File: src/rtl/codec_sample_feeder.sv
// codec_sample_feeder: buffers stereo PCM from the player and hands one pair
// to the AC97 codec interface per codec frame.
// Counts FIFO underruns and keeps a sticky underrun flag.
// Optional build macro: CODEC_FEEDER_UNDERRUN_MUTE_EN. When it is defined, an
// underrun outputs silence. When it is undefined, the last sample repeats.
module codec_sample_feeder #(
    parameter int WIDTH = 16,
    parameter int DEPTH = 4,
    parameter int CNT_W = 8
) (
    input  logic                       clk,
    input  logic                       reset,
    input  logic [WIDTH-1:0]           in_left,
    input  logic [WIDTH-1:0]           in_right,
    input  logic                       in_valid,
    output logic                       in_ready,
    input  logic                       playback_accept,
    output logic [WIDTH-1:0]           pcm_left,
    output logic [WIDTH-1:0]           pcm_right,
    output logic [$clog2(DEPTH):0]     level,
    output logic                       underrun,
    output logic [CNT_W-1:0]           underrun_count
);

    localparam int PTR_W = (DEPTH > 1) ? $clog2(DEPTH) : 1;
    localparam int LVL_W = $clog2(DEPTH) + 1;

    logic [WIDTH-1:0] mem_left  [DEPTH];
    logic [WIDTH-1:0] mem_right [DEPTH];
    logic [PTR_W-1:0] wr_ptr;
    logic [PTR_W-1:0] rd_ptr;
    logic [LVL_W-1:0] level_q;
    logic             accept_prev;
    logic [WIDTH-1:0] held_left;
    logic [WIDTH-1:0] held_right;
    logic             underrun_q;
    logic [CNT_W-1:0] count_q;

    logic             frame;
    logic             fifo_empty;
    logic             push;
    logic             pop;
    logic             starved;
    logic [WIDTH-1:0] under_left;
    logic [WIDTH-1:0] under_right;
    logic [WIDTH-1:0] next_left;
    logic [WIDTH-1:0] next_right;

    // A frame is the rising edge of the codec accept level. The codec derives its
    // own one-cycle pulse in the same way, so both sides agree on the cycle.
    assign frame      = playback_accept && !accept_prev;
    assign fifo_empty = (level_q == '0);
    assign in_ready   = (level_q != LVL_W'(DEPTH));
    assign push       = in_valid && in_ready;
    assign pop        = frame && !fifo_empty;
    assign starved    = frame && fifo_empty;

`ifdef CODEC_FEEDER_UNDERRUN_MUTE_EN
    assign under_left  = '0;
    assign under_right = '0;
`else
    assign under_left  = held_left;
    assign under_right = held_right;
`endif

    // The sample the codec takes in a frame is the FIFO head. If the FIFO is
    // empty, the underrun value is used instead. A push in this same cycle is
    // too late to fall through.
    always_comb begin
        next_left  = under_left;
        next_right = under_right;
        if (!fifo_empty) begin
            next_left  = mem_left[rd_ptr];
            next_right = mem_right[rd_ptr];
        end
    end

    // The codec sees the new sample in the frame cycle itself. Between frames,
    // the outputs stay at the value the codec latched.
    always_comb begin
        pcm_left  = held_left;
        pcm_right = held_right;
        if (frame) begin
            pcm_left  = next_left;
            pcm_right = next_right;
        end
    end

    assign level          = level_q;
    assign underrun       = underrun_q;
    assign underrun_count = count_q;

    // The sample storage needs no reset. Occupancy decides which entries are valid.
    always_ff @(posedge clk) begin
        if (push) begin
            mem_left[wr_ptr]  <= in_left;
            mem_right[wr_ptr] <= in_right;
        end
    end

    // Pointers wrap naturally at DEPTH because DEPTH is a power of two.
    // Occupancy moves by push minus pop.
    always_ff @(posedge clk or posedge reset) begin
        if (reset) begin
            wr_ptr  <= '0;
            rd_ptr  <= '0;
            level_q <= '0;
        end else begin
            if (push) begin
                wr_ptr <= wr_ptr + PTR_W'(1);
            end
            if (pop) begin
                rd_ptr <= rd_ptr + PTR_W'(1);
            end
            case ({push, pop})
                2'b10:   level_q <= level_q + LVL_W'(1);
                2'b01:   level_q <= level_q - LVL_W'(1);
                default: level_q <= level_q;
            endcase
        end
    end

    // This block keeps the frame-edge history and the sample held for the codec.
    // It also tracks underruns: a sticky flag plus a saturating frame count.
    always_ff @(posedge clk or posedge reset) begin
        if (reset) begin
            accept_prev <= 1'b0;
            held_left   <= '0;
            held_right  <= '0;
            underrun_q  <= 1'b0;
            count_q     <= '0;
        end else begin
            accept_prev <= playback_accept;
            if (frame) begin
                held_left  <= next_left;
                held_right <= next_right;
            end
            if (starved) begin
                underrun_q <= 1'b1;
                if (count_q != {CNT_W{1'b1}}) begin
                    count_q <= count_q + CNT_W'(1);
                end
            end
        end
    end

endmodule
File: config.mk
export PLATFORM = asap7
export DESIGN_NAME = codec_sample_feeder
export DESIGN_NICKNAME = d
export VERILOG_FILES = /design/src/rtl/codec_sample_feeder.sv
export SDC_FILE = /design/constraint.sdc
export NUM_CORES = 1
export LEC_CHECK = 0
export BUFFER_PORTS_ARGS = -buffer_cell BUFx2_ASAP7_75t_R
export CORE_ASPECT_RATIO = 0.8
export CORE_MARGIN = 3
export CORE_UTILIZATION = 30
export CORNER = BC
export CTS_BUF_LIST = BUFx16f_ASAP7_75t_R
export DETAILED_ROUTE_END_ITERATION = 16
export GPL_TIMING_DRIVEN = 0
export PLACE_DENSITY = 0.46
export SKIP_CTS_REPAIR_TIMING = 1
export SLEW_MARGIN = 20
export SYNTH_ARGS = -nofsm -noshare
export SYNTH_HDL_FRONTEND = slang
export SYNTH_SLANG_ARGS = --single-unit
File: constraint.sdc
# times in ps, capacitances in fF
create_clock -name clk -period 165 [get_ports clk]
set_clock_uncertainty 10 [all_clocks]
set_input_delay 16.5 -clock clk [delete_from_list [all_inputs] [get_ports clk]]
set_output_delay 16.5 -clock clk [all_outputs]
set_load 5 [all_outputs]
**Word level (Yosys, flattened, before mapping)**

Memories as Yosys holds them, arrays and structs flattened.
Index checks and enable logic that the tools add are counted.
W data, S select, Z words.

- $add $sub $neg: 5
- Equal/unequal tests: 4
- Multiplexer cells: 7
- Reduce and logical (&&, ||, !) cells: 9

Operators with widths:

| cell | count |
|---|---|
| $mux W16 | 4 |
| $add A8 B1 Y8 const B | 1 |
| $ne A8 B8 Y1 const B | 1 |
| $pmux W3 S2 | 1 |
| $add A2 B1 Y2 const B | 2 |
| $logic_and A1 B1 Y1 | 4 |
| $add A3 B1 Y3 const B | 1 |
| $logic_not A3 Y1 | 1 |
| $ne A3 B3 Y1 const B | 1 |
| $sub A3 B1 Y3 const B | 1 |
| $eq A2 B1 Y1 const B | 1 |
| $eq A2 B2 Y1 const B | 1 |
| $logic_not A1 Y1 | 2 |
| $mux W1 | 2 |
| $reduce_and A2 Y1 | 1 |
| $reduce_bool A2 Y1 | 1 |

- Register bits: 49
- Memory bits (writable): 128
- Input port bits: 36
- Output and inout port bits: 45
- Logic and storage cells: 35
- Memories kept: 2

Memory list:

| name | words | bits a word | rd ports | clocked after memory_dff | write ports | RTL line | source |
|---|---|---|---|---|---|---|---|
| mem_left | 4 | 16 | 1 | 0 | 1 | 28 | `logic [WIDTH-1:0] mem_left [DEPTH];` |
| mem_right | 4 | 16 | 1 | 0 | 1 | 29 | `logic [WIDTH-1:0] mem_right [DEPTH];` |

**Logic depth before layout (Yosys ltp)**

Gate-level depths: netlist of the first run.

- Depth after elaboration: 5
- Gate-level depth with buffers: 7

**Least setup slack after synthesis of the first run**

No wires, ideal clock.

- Path type: flip-flop to output port
- Start point: reg rd_ptr[0]
- End point: out pcm_left[3]
- Data arrival time: 160.1 ps
- Required time: 138.5 ps
- Path slack: -21.6 ps
- Cell stages (with the launch flop): 7
- Cell sequence: DFFASRHQNx1 -> BUFx3 -> BUFx3 -> NAND2x1 -> OA211x2 -> OR3x1 -> OA21x2

- Longest elaborated chain between the ends: 3

RTL lines:

| element | RTL line | source |
|---|---|---|
| start: declaration | 31 | `logic [PTR_W-1:0] rd_ptr;` |
| start signal: assignment | 113 | `rd_ptr <= rd_ptr + PTR_W'(1);` |
| $mem_v2 Z4 W16 | n/a |  |
| $mux W16 | 72 | `if (!fifo_empty) begin` |
| $mux W16 | n/a |  |
| end: declaration | 18 | `output logic [WIDTH-1:0] pcm_left,` |

No other way between the ends.

**Worst setup path in the final report of the first run**

- Start point: reg rd_ptr[0]
- End point: out pcm_left[8]

The elaborated chain is that of the path after synthesis.

==> metrics, run 1 <==
synth warn=1; area of the mapped netlist=119.9 um2; Clock Path Buffers=2; fin nets=1,238; M2 Wirelength=1.570 mm; first-pass GRT wire length=4.427 mm; count leader, synth=INVx1; Initial Util=30.64%; TritonCTS clock tree=done; dpl hpwl=2.097 mm; CTS buffer count=17; row count=65; M3 wire length=1.414 mm; Die ar.=677.1 um2; Mapped Cells=901; Max Slew Vio Count=0; Critical Path Max Stage Delay=54 ps; Area Overhead vs Synth=32.94%; M4 WL=215 um; Remaining Overflow, GRT=0; Num Clock Sinks=177; fin crit share=159.4%; area leader, netlist=DFFHQNx1; latest clock arrival within the worst-skew pair=49 ps; GRT Total Usage=5.440%; Worst Tran Pin Value=58.46 ps; Critical Path RT=139 ps; Reg clk slew, reported paths=10 ps; WL/cell=2.442 um; first-pass detailed-route iteration total=4; CTS root buf=BUFx16f; routed vias=8,802; share of cells above drive strength 1=48.48%; CP Capture Type=output port; post-layout util=40.73%; H-tree levels=4; sequential fraction of the synthesis area=46.61%; CORE AREA=391.4 um2; Final setup viols=210; min Tclk post-route=263.1 ps; synthesis-stage register bit count=177; FFs w/ async S/R, synth=27.68%; top cells by area, synth=DFFHQNx1 (31%), DFFASRHQNx1 (15%), AO21x2 (6.9%); post-synth top area share=31.12%; number of global-route vias before repair=7,118; crit path DAT=237 ps; top_reg_cell synth=DFFHQNx1; worst hold path type=input port to register; syn_area_per_cell=0.1331 um2; Critical Path Start Type=register; Cell Chain, Critical Path=BUFx6f -> BUFx6f -> NAND2x1 -> OA211x2 -> OR3x1 -> OA21x2 -> BUFx3; Synth cell types=32; residual DRC count=0; Die Ht=23.88 um; via/cell ratio=6.544; most frequent cells after synthesis=INVx1 (146), DFFHQNx1 (128), AO21x2 (81), NOR2x1 (70), OA211x2 (69); Critical Path Fanout Max=10; RePlAce Congestion=0.5374; Peak supply drop=0.01427 V; largest net degree at the start of global routing=29; dpl ws=-56.09 ps; Iter 0 DRT Violations=139; max cap viols=0; RSZ-0062 raised after global routing=yes; Slew headroom=81.73%; failing checks=negative setup slack; leak pwr=99.98 nW; fillers=1,963; Fin. Hold Viols=0; timing-limited maximum frequency=3801 MHz; final antenna diode count=0; outcome=complete, but fails checks; IO buf count=79; most frequent CP cell=BUFx6f; DIE WIDTH=28.35 um; PwrDens=69,260 mW/mm2; final WL=3.285 mm; final worst slack=-98.06 ps; Ports=81; Critical-path top delay cell=DFFASRHQNx1; antenna-violating nets left=0; Crit Path Class=register to output port; setup TNS=-10,132 ps
-- layout by cell type (no fill, tap or decap), types with 47 or more instances in the layout --
cell type | netlist | layout
DFFHQNx1 | 128 | 128
OA211x2 | 69 | 69
AO21x1 | 50 | 50
INVx1 | 146 | 145
NAND2x1 | 68 | 67
BUFx3 | 9 | 61
TIEHIx1 | 1 | 49
DFFASRHQNx1 | 49 | 49
NOR2x2 | 0 | 47
BUFx2 | 28 | 165
AO21x2 | 81 | 81
BUFx6f | 19 | 48
-- area by class of cell --
class	instances	area, um2	share of cell area [%]
flip-flops and latches	177	55.90	35.06
well taps	130	3.791	2.378
plain buffers	67	9.302	5.835
clock inverters	12	0.7582	0.4756
repair buffers	234	21.14	13.26
inverters	146	6.444	4.042
clock buffers	20	6.415	4.024
tie cells	49	2.143	1.344
multi-input cells	510	53.52	33.57
-- critical path: cells and delay by family (launching register included) --
family	cells	cell delay, ps
flip-flops	1	54
buffers and inverters	3	56
AO/OA/AOI/OAI	2	41
AND/OR/NAND/NOR	2	30
-- report_power, final --
group / total [mW] / switching (mW) / leakage (nW) / internal [mW]
combinational: 5.54 / 2.57 / 67.1 / 2.97
clock: 1.85 / 0.717 / 6.98 / 1.13
sequential: 3.66 / 0.605 / 25.9 / 3.05
total: 11.0 / 3.89 / 100 / 7.15
-- sequential cells by signal (all words and copies together) (netlist names) --
name and count:
mem_right 64, underrun_count 8, mem_left 64, wr_ptr 2
rd_ptr 2, level 3, accept_prev 1, underrun 1
held_right 16, held_left 16
-- metrics by stage --
step                power, mW  instance area [um2]  cells  hold slack [ps]
floorplan               7.749                125.1    949           -3.472
global placement        8.539                134.7   1158            10.88
detailed placement      8.553                135.0   1159            11.23
CTS                     10.39                142.2   1191           -43.94
global route            11.42                159.4   1345           0.8633
finish                  11.04                159.4   1345            1.725
-- worst paths after layout --
check,start,slack [ps],depth (start not counted),end
max in group asynchronous,reset,87,6,held_right[14]
min in group asynchronous,reset,3,5,underrun_count[2]
setup / recovery,rd_ptr[0],-98,7,pcm_left[8]
hold / removal,in_left[13],2,4,mem_left[3][13]
hold reg to reg,underrun_count[7],35,1,underrun_count[7]
setup reg to reg,level[1],-55,9,mem_left[2][11]
-- per-layer routing --
metal	global-route usage, %	up-vias	share of wire, %
M1	-	3483	-
M2	13.63	4944	48
M3	9.279	308	43
M4	2.316	67	6.5
M5	1.415	0	2.6
M6	0	0	0
M7	0	-	0
-- logic make-up (layout without fill, tap and decap cells) --
family	count (synthesis)	after routing	share of synthesized area, %
other cells	1	49	0.03647
compound gates	272	272	23.85
buf+inv	213	479	11.40
flops	177	177	46.61
simple gates	231	231	17.16
xor+xnor	7	7	0.9362
Power figures use the tool's default switching activity.
==> run 2: changes to the inputs <==
CORE_UTILIZATION = 40   (was 30)
CTS_CLUSTER_DIAMETER = 30   (was not set)
PLACE_DENSITY = 0.57   (was 0.46)
==> run 2 against run 1 <==
Against the previous run:
- the flow finishes with violations (negative hold slack, negative setup slack)
- first-iteration DRC count rose by 46%
- critical path depth did not move
- largest cell class unchanged
- sequential power barely moved
- core utilization rose by 13 points
==> metrics, run 2 (synthesized netlist as in run 1, its figures left out) <==
outcome=complete, but fails checks; failing checks=negative hold slack, negative setup slack; largest net degree at the start of global routing=27 (-6.9%); final antenna diode count=0 (unchanged); residual DRC count=0 (unchanged); Ports=81 (unchanged); crit path DAT=233 ps (-3 ps); multi-input logic area=53.11 um2 (-0.76%); min-delay src=in_left[9]; PwrDens=69,850 mW/mm2 (+0.84%); Remaining Overflow, GRT=0 (unchanged); final worst slack=-94.79 ps (+3.276 ps); Area Overhead vs Synth=30.03%; final WL=2.973 mm (-9.5%); H-tree levels=4 (unchanged); RSZ-0062 raised after global routing=yes; leak pwr=96.11 nW (-3.9%); dpl hpwl=1.946 mm (-7.2%); worst hold path type=input port to register; Die ar.=544.8 um2 (-20%); WHS=-0.1883 ps (-1.914 ps); most frequent cells in the layout=BUFx2 (159), INVx1 (144), DFFHQNx1 (128), AO21x2 (81), OA211x2 (69); CP Capture Type=output port; WL/cell=2.285 um (-6.4%); fin nets=1,212 (-2.1%); timing-limited maximum frequency=3849 MHz (+1.3%); latest clock arrival within the worst-skew pair=49 ps (about the same); largest registers=mem_left (64), mem_right (64); Reg clk slew, reported paths=12 ps (about the same); share of cells above drive strength 1=47.10% (-1.4 points); first-pass detailed-route iteration total=4 (unchanged); row count=56 (-14%); CTS root buf=BUFx16f; CTS buffer count=17 (unchanged); number of global-route vias before repair=7,197 (+1.1%); Setup crit end=pcm_right[13]; Critical Path Start=rd_ptr[0]; Worst R2R Path Depth=7 (-2); Critical Path Start Type=register; Reg-to-Reg End=mem_left[3][8]; Final setup viols=207 (-1.4%); DIE WIDTH=25.36 um (-11%); fin crit share=157.4% (-2.0 points); Peak supply drop=0.01819 V (+27%); Critical Path RT=139 ps (about the same); via/cell ratio=6.711 (+2.5%); max cap viols=0 (unchanged); antenna-violating nets left=0 (unchanged); first-pass GRT wire length=4.114 mm (-7.1%); Overall Power=10.89 mW (-1.4%); Die Ht=21.49 um (-10%); Max Slew Vio Count=0 (unchanged); Clock Path Buffers=2 (unchanged); RePlAce Congestion=0.5372 (about the same); fillers=1,592 (-19%); Iter 0 DRT Violations=203 (+46%); Initial Util=41.03% (+10 points); IO buf count=79 (unchanged); min Tclk post-route=259.8 ps (-3.276 ps); GRT Total Usage=6.111% (+0.67 points); Num Clock Sinks=177 (unchanged); FF/Latch Area=55.90 um2 (unchanged); CORE AREA=292.3 um2 (-25%); routed vias=8,731 (-0.81%); R2R Path Start=wr_ptr[1]; commonest non-fill, non-tap cell in the layout=BUFx2; Crit Path Class=register to output port; Fin. Hold Viols=1 (+1); dpl ws=-49.72 ps (+6.376 ps); M4 WL=210 um (-2.3%); TritonCTS clock tree=done; Worst Tran Pin Value=93.21 ps (+34.75 ps); Critical Path Fanout Max=10 (unchanged); M3 wire length=1.315 mm (-7.0%); Reg2Reg Setup Slack=-33 ps (+22 ps); M2 Wirelength=1.349 mm (-14%); Slew headroom=70.87% (-11 points)
run 2: changes by cell type in the layout (fill, tap and decap cells not counted), moves of 2 or more:
cell / delta
BUFx12f: -4
BUFx16f: -2
BUFx2: -6
BUFx3: -29
BUFx4f: +13
BUFx6f: +2
INVx2: -2
INVx5: +2
NOR2x1: +3
NOR2x2: -3
run 2: per-layer routing:
metal | global-route usage [%] | vias to the layer above | share of wire [%]
M1 | - | 3431 | -
M2 | 15.05 | 4858 | 45
M3 | 10.76 | 360 | 44
M4 | 2.179 | 76 | 7.1
M5 | 1.975 | 4 | 3.3
M6 | 0 | 2 | 0
M7 | 0 | - | 0
run 2: layout make-up:
cell class	instances	share of cell area, %
clock inverter	14	0.8322
inverter	146	4.123
timing repair buffer	208	11.58
buffer	67	6.386
sequential	177	35.85
multi-input combinational	510	34.06
clock buffer	18	3.703
tie	49	1.374
tap	112	2.094
run 2: stage by stage:
stage | instance area, um2 | instances | utilization (%) | setup TNS, ps | hold WS (ps)
2_1_floorplan | 125.1 | 949 | - | -2268 | -3.472
3_3_place_gp | 134.2 | 1140 | 45.90 | -4937 | 10.99
3_5_place_dp | 134.5 | 1141 | 46.01 | -4898 | 11.13
4_1_cts | 141.6 | 1173 | 48.43 | -6283 | -41.67
5_1_grt | 155.9 | 1301 | 53.35 | -7715 | -0.2653
6_report | 155.9 | 1301 | 53.35 | -6570 | -0.1883
run 2: how the worst min path moves through the flow:
stage / endpoint / slack [ps] / cells past startpoint
CTS: accept_prev / -42 / 1
global route: mem_left[3][14] / -0.3 / 4
finish: mem_left[3][9] / -0.2 / 4
floorplan: accept_prev / -3 / 0
global placement: accept_prev / 11 / 1
detailed placement: accept_prev / 11 / 1
run 2: where the power goes:
group	internal, mW	switching, mW	total (mW)
Clock	1.04	0.727	1.76
Sequential	3.05	0.598	3.65
Combinational	2.94	2.54	5.48
Total	7.03	3.86	10.9
run 2: worst max-delay path, stage by stage (launching register included):
cell	delay, ps
DFFASRHQNx1	48
BUFx3	21
BUFx6f	16
BUFx6f	16
OA211x2	23
OR3x1	24
OA21x2	17
BUFx6f	15
==> run 3: changes to the inputs <==
--- a/config.mk
+++ b/config.mk
@@ -13,6 +13,6 @@
 export CTS_BUF_LIST = BUFx16f_ASAP7_75t_R
 export CTS_CLUSTER_DIAMETER = 30
+export CTS_CLUSTER_SIZE = 14
 export DETAILED_ROUTE_END_ITERATION = 16
-export GPL_TIMING_DRIVEN = 0
 export PLACE_DENSITY = 0.57
 export SKIP_CTS_REPAIR_TIMING = 1
--- a/constraint.sdc
+++ b/constraint.sdc
@@ -4,3 +4,3 @@
 set_input_delay 16.5 -clock clk [delete_from_list [all_inputs] [get_ports clk]]
 set_output_delay 16.5 -clock clk [all_outputs]
-set_load 5 [all_outputs]
+set_load 0.5 [all_outputs]
==> run 3 against run 2 <==
Against the previous run:
- the flow still finishes with violations (negative hold slack, negative setup slack)
- largest power group unchanged
- critical path depth unchanged
- total power decreased by 2.6%
- sequential cell count did not move
- setup slack improved by 10 ps
==> metrics, run 3 (synthesized netlist as in run 1, its figures left out) <==
Ports=81 (unchanged); routed vias=8,907 (+2.0%); dpl hpwl=1.824 mm (-6.3%); post-layout util=54.41% (+1.1 points); R2R Path Start=level[0]; multi-input logic area=54.31 um2 (+2.3%); Iter 0 DRT Violations=187 (-7.9%); largest registers=mem_left (64), mem_right (64); failing checks=negative hold slack, negative setup slack; timing-limited maximum frequency=4007 MHz (+4.1%); Clock Path Buffers=2 (unchanged); Num Clock Sinks=177 (unchanged); Final setup viols=211 (+1.9%); WHS=-0.4425 ps (-0.2542 ps); Critical Path Start Type=register; Critical Path Fanout Max=8 (-2); Initial Util=41.03% (unchanged); Cell Chain, Critical Path=BUFx6f -> BUFx4f -> NAND2x1 -> OA211x2 -> OR3x1 -> OA21x2 -> BUFx2; Reg2Reg Setup Slack=-41 ps (-8 ps); fillers=1,547 (-2.8%); first-pass detailed-route iteration total=3 (-1); Max Slew Vio Count=0 (unchanged); Largest delay share family, worst path=buffers and inverters; Worst R2R Path Depth=8 (+1); WL/cell=2.213 um (-3.1%); IO buf count=80 (+1.3%); min Tclk post-route=249.6 ps (-10.19 ps); worst hold stages=4 (unchanged); Area Overhead vs Synth=32.62%; share of cells above drive strength 1=48.84% (+1.7 points); GRT Total Usage=5.727% (-0.38 points); Die ar.=544.8 um2 (unchanged); Slew headroom=67.36% (-3.5 points); post-route cell area=159.0 um2 (+2.0%); CTS buffer count=17 (unchanged); via/cell ratio=6.758 (+0.70%); CORE AREA=292.3 um2 (unchanged); H-tree levels=4 (unchanged); first-pass GRT wire length=3.933 mm (-4.4%); crit path DAT=223 ps (-10 ps); Crit Path Class=register to output port; residual DRC count=0 (unchanged); Buf+Inv Stages, Crit Path=3 (-1); worst hold path type=input port to register; Critical Path RT=139 ps (about the same); Fin. Hold Viols=1 (unchanged); M2 Wirelength=1.297 mm (-3.9%); DP Cell Count=1,147 (+0.53%); most frequent cells in the layout=BUFx2 (150), INVx1 (143), DFFHQNx1 (128), AO21x2 (81), BUFx3 (72); final worst slack=-84.59 ps (+10.19 ps); Peak supply drop=0.02091 V (+15%); Placed Instance Area=133.7 um2 (-0.57%); max cap viols=0 (unchanged); Remaining Overflow, GRT=0 (unchanged); PwrDens=66,710 mW/mm2 (-4.5%); final antenna diode count=0 (unchanged); fin nets=1,229 (+1.4%); row count=56 (unchanged); Critical Path Max Stage Delay=48 ps (about the same); Critical-path top delay cell=DFFASRHQNx1; Reg-to-Reg End=mem_left[0][0]; M3 wire length=1.309 mm (-0.46%); leak pwr=99.49 nW (+3.5%); M4 WL=234 um (+11%); Die Ht=21.49 um (unchanged); Worst Hold Path EP=mem_left[3][10]; latest clock arrival within the worst-skew pair=47 ps (-2 ps); RSZ-0062 raised after global routing=yes; min-delay src=in_left[10]; Layout Cells excl Fill=1,318 (+1.3%); number of global-route vias before repair=7,100 (-1.3%); RePlAce Congestion=0.5318 (-1.0%); outcome=complete, but fails checks; CTS root buf=BUFx16f; final WL=2.917 mm (-1.9%); TritonCTS clock tree=done; DIE WIDTH=25.36 um (unchanged); fin crit share=151.3% (-6.2 points); commonest non-fill, non-tap cell in the layout=BUFx2; Reg clk slew, reported paths=13 ps (about the same); Critical Path Start=rd_ptr[0]; Overall Power=10.61 mW (-2.6%); CP Capture Type=output port; largest net degree at the start of global routing=50 (+85%); Worst Tran Pin Value=104.5 ps (+11.25 ps); antenna-violating nets left=0 (unchanged); FF/Latch Area=55.90 um2 (unchanged)
-- run 3: power by group --
group | leakage [nW] | switching [mW] | total [mW] | internal (mW)
sequential | 25.9 | 0.634 | 3.68 | 3.05
clock | 7.08 | 0.761 | 1.86 | 1.10
combinational | 66.5 | 2.14 | 5.07 | 2.93
-- run 3: per-stage QoR --
step / worst slack [ps] / setup TNS (ps)
floorplan: -13.83 / -1840
global placement: -31.04 / -3905
detailed placement: -31.82 / -4019
CTS: -87.22 / -5718
global route: -90.63 / -8608
finish: -84.59 / -7645
-- run 3: layout make-up --
type,instances,area share (%)
inverters,146,4.080
multi-input cells,513,34.15
repair buffers,289,18.26
flip-flops and latches,177,35.15
clock buffers,19,3.832
tie cells,49,1.348
well taps,112,2.054
clock inverters,13,1.128
-- run 3: worst max-delay path by stage --
stage                     end  slack, ps  depth (start not counted)
2_1_floorplan  mem_left[0][0]        -14                          7
3_3_place_gp      pcm_left[7]        -31                          7
3_5_place_dp      pcm_left[7]        -32                          7
6_report         pcm_right[3]        -85                          7
4_1_cts           pcm_left[4]        -87                          7
5_1_grt          pcm_right[6]        -91                          7
-- run 3: worst register-to-register path, stage by stage (launching register included) --
cell         delay (ps)
DFFASRHQNx1          45
BUFx3                19
BUFx6f               13
NAND2x2              11
OA211x2              36
BUFx6f               22
BUFx12f              14
NOR2x1               12
AO21x2               19
-- run 3: metal layers --
layer / track usage [%] / vias up
M5: 1.639 / 2
M6: 0 / 0
M7: 0 / -
M4: 2.144 / 69
M3: 10.20 / 391
M1: - / 3469
M2: 14.08 / 4976
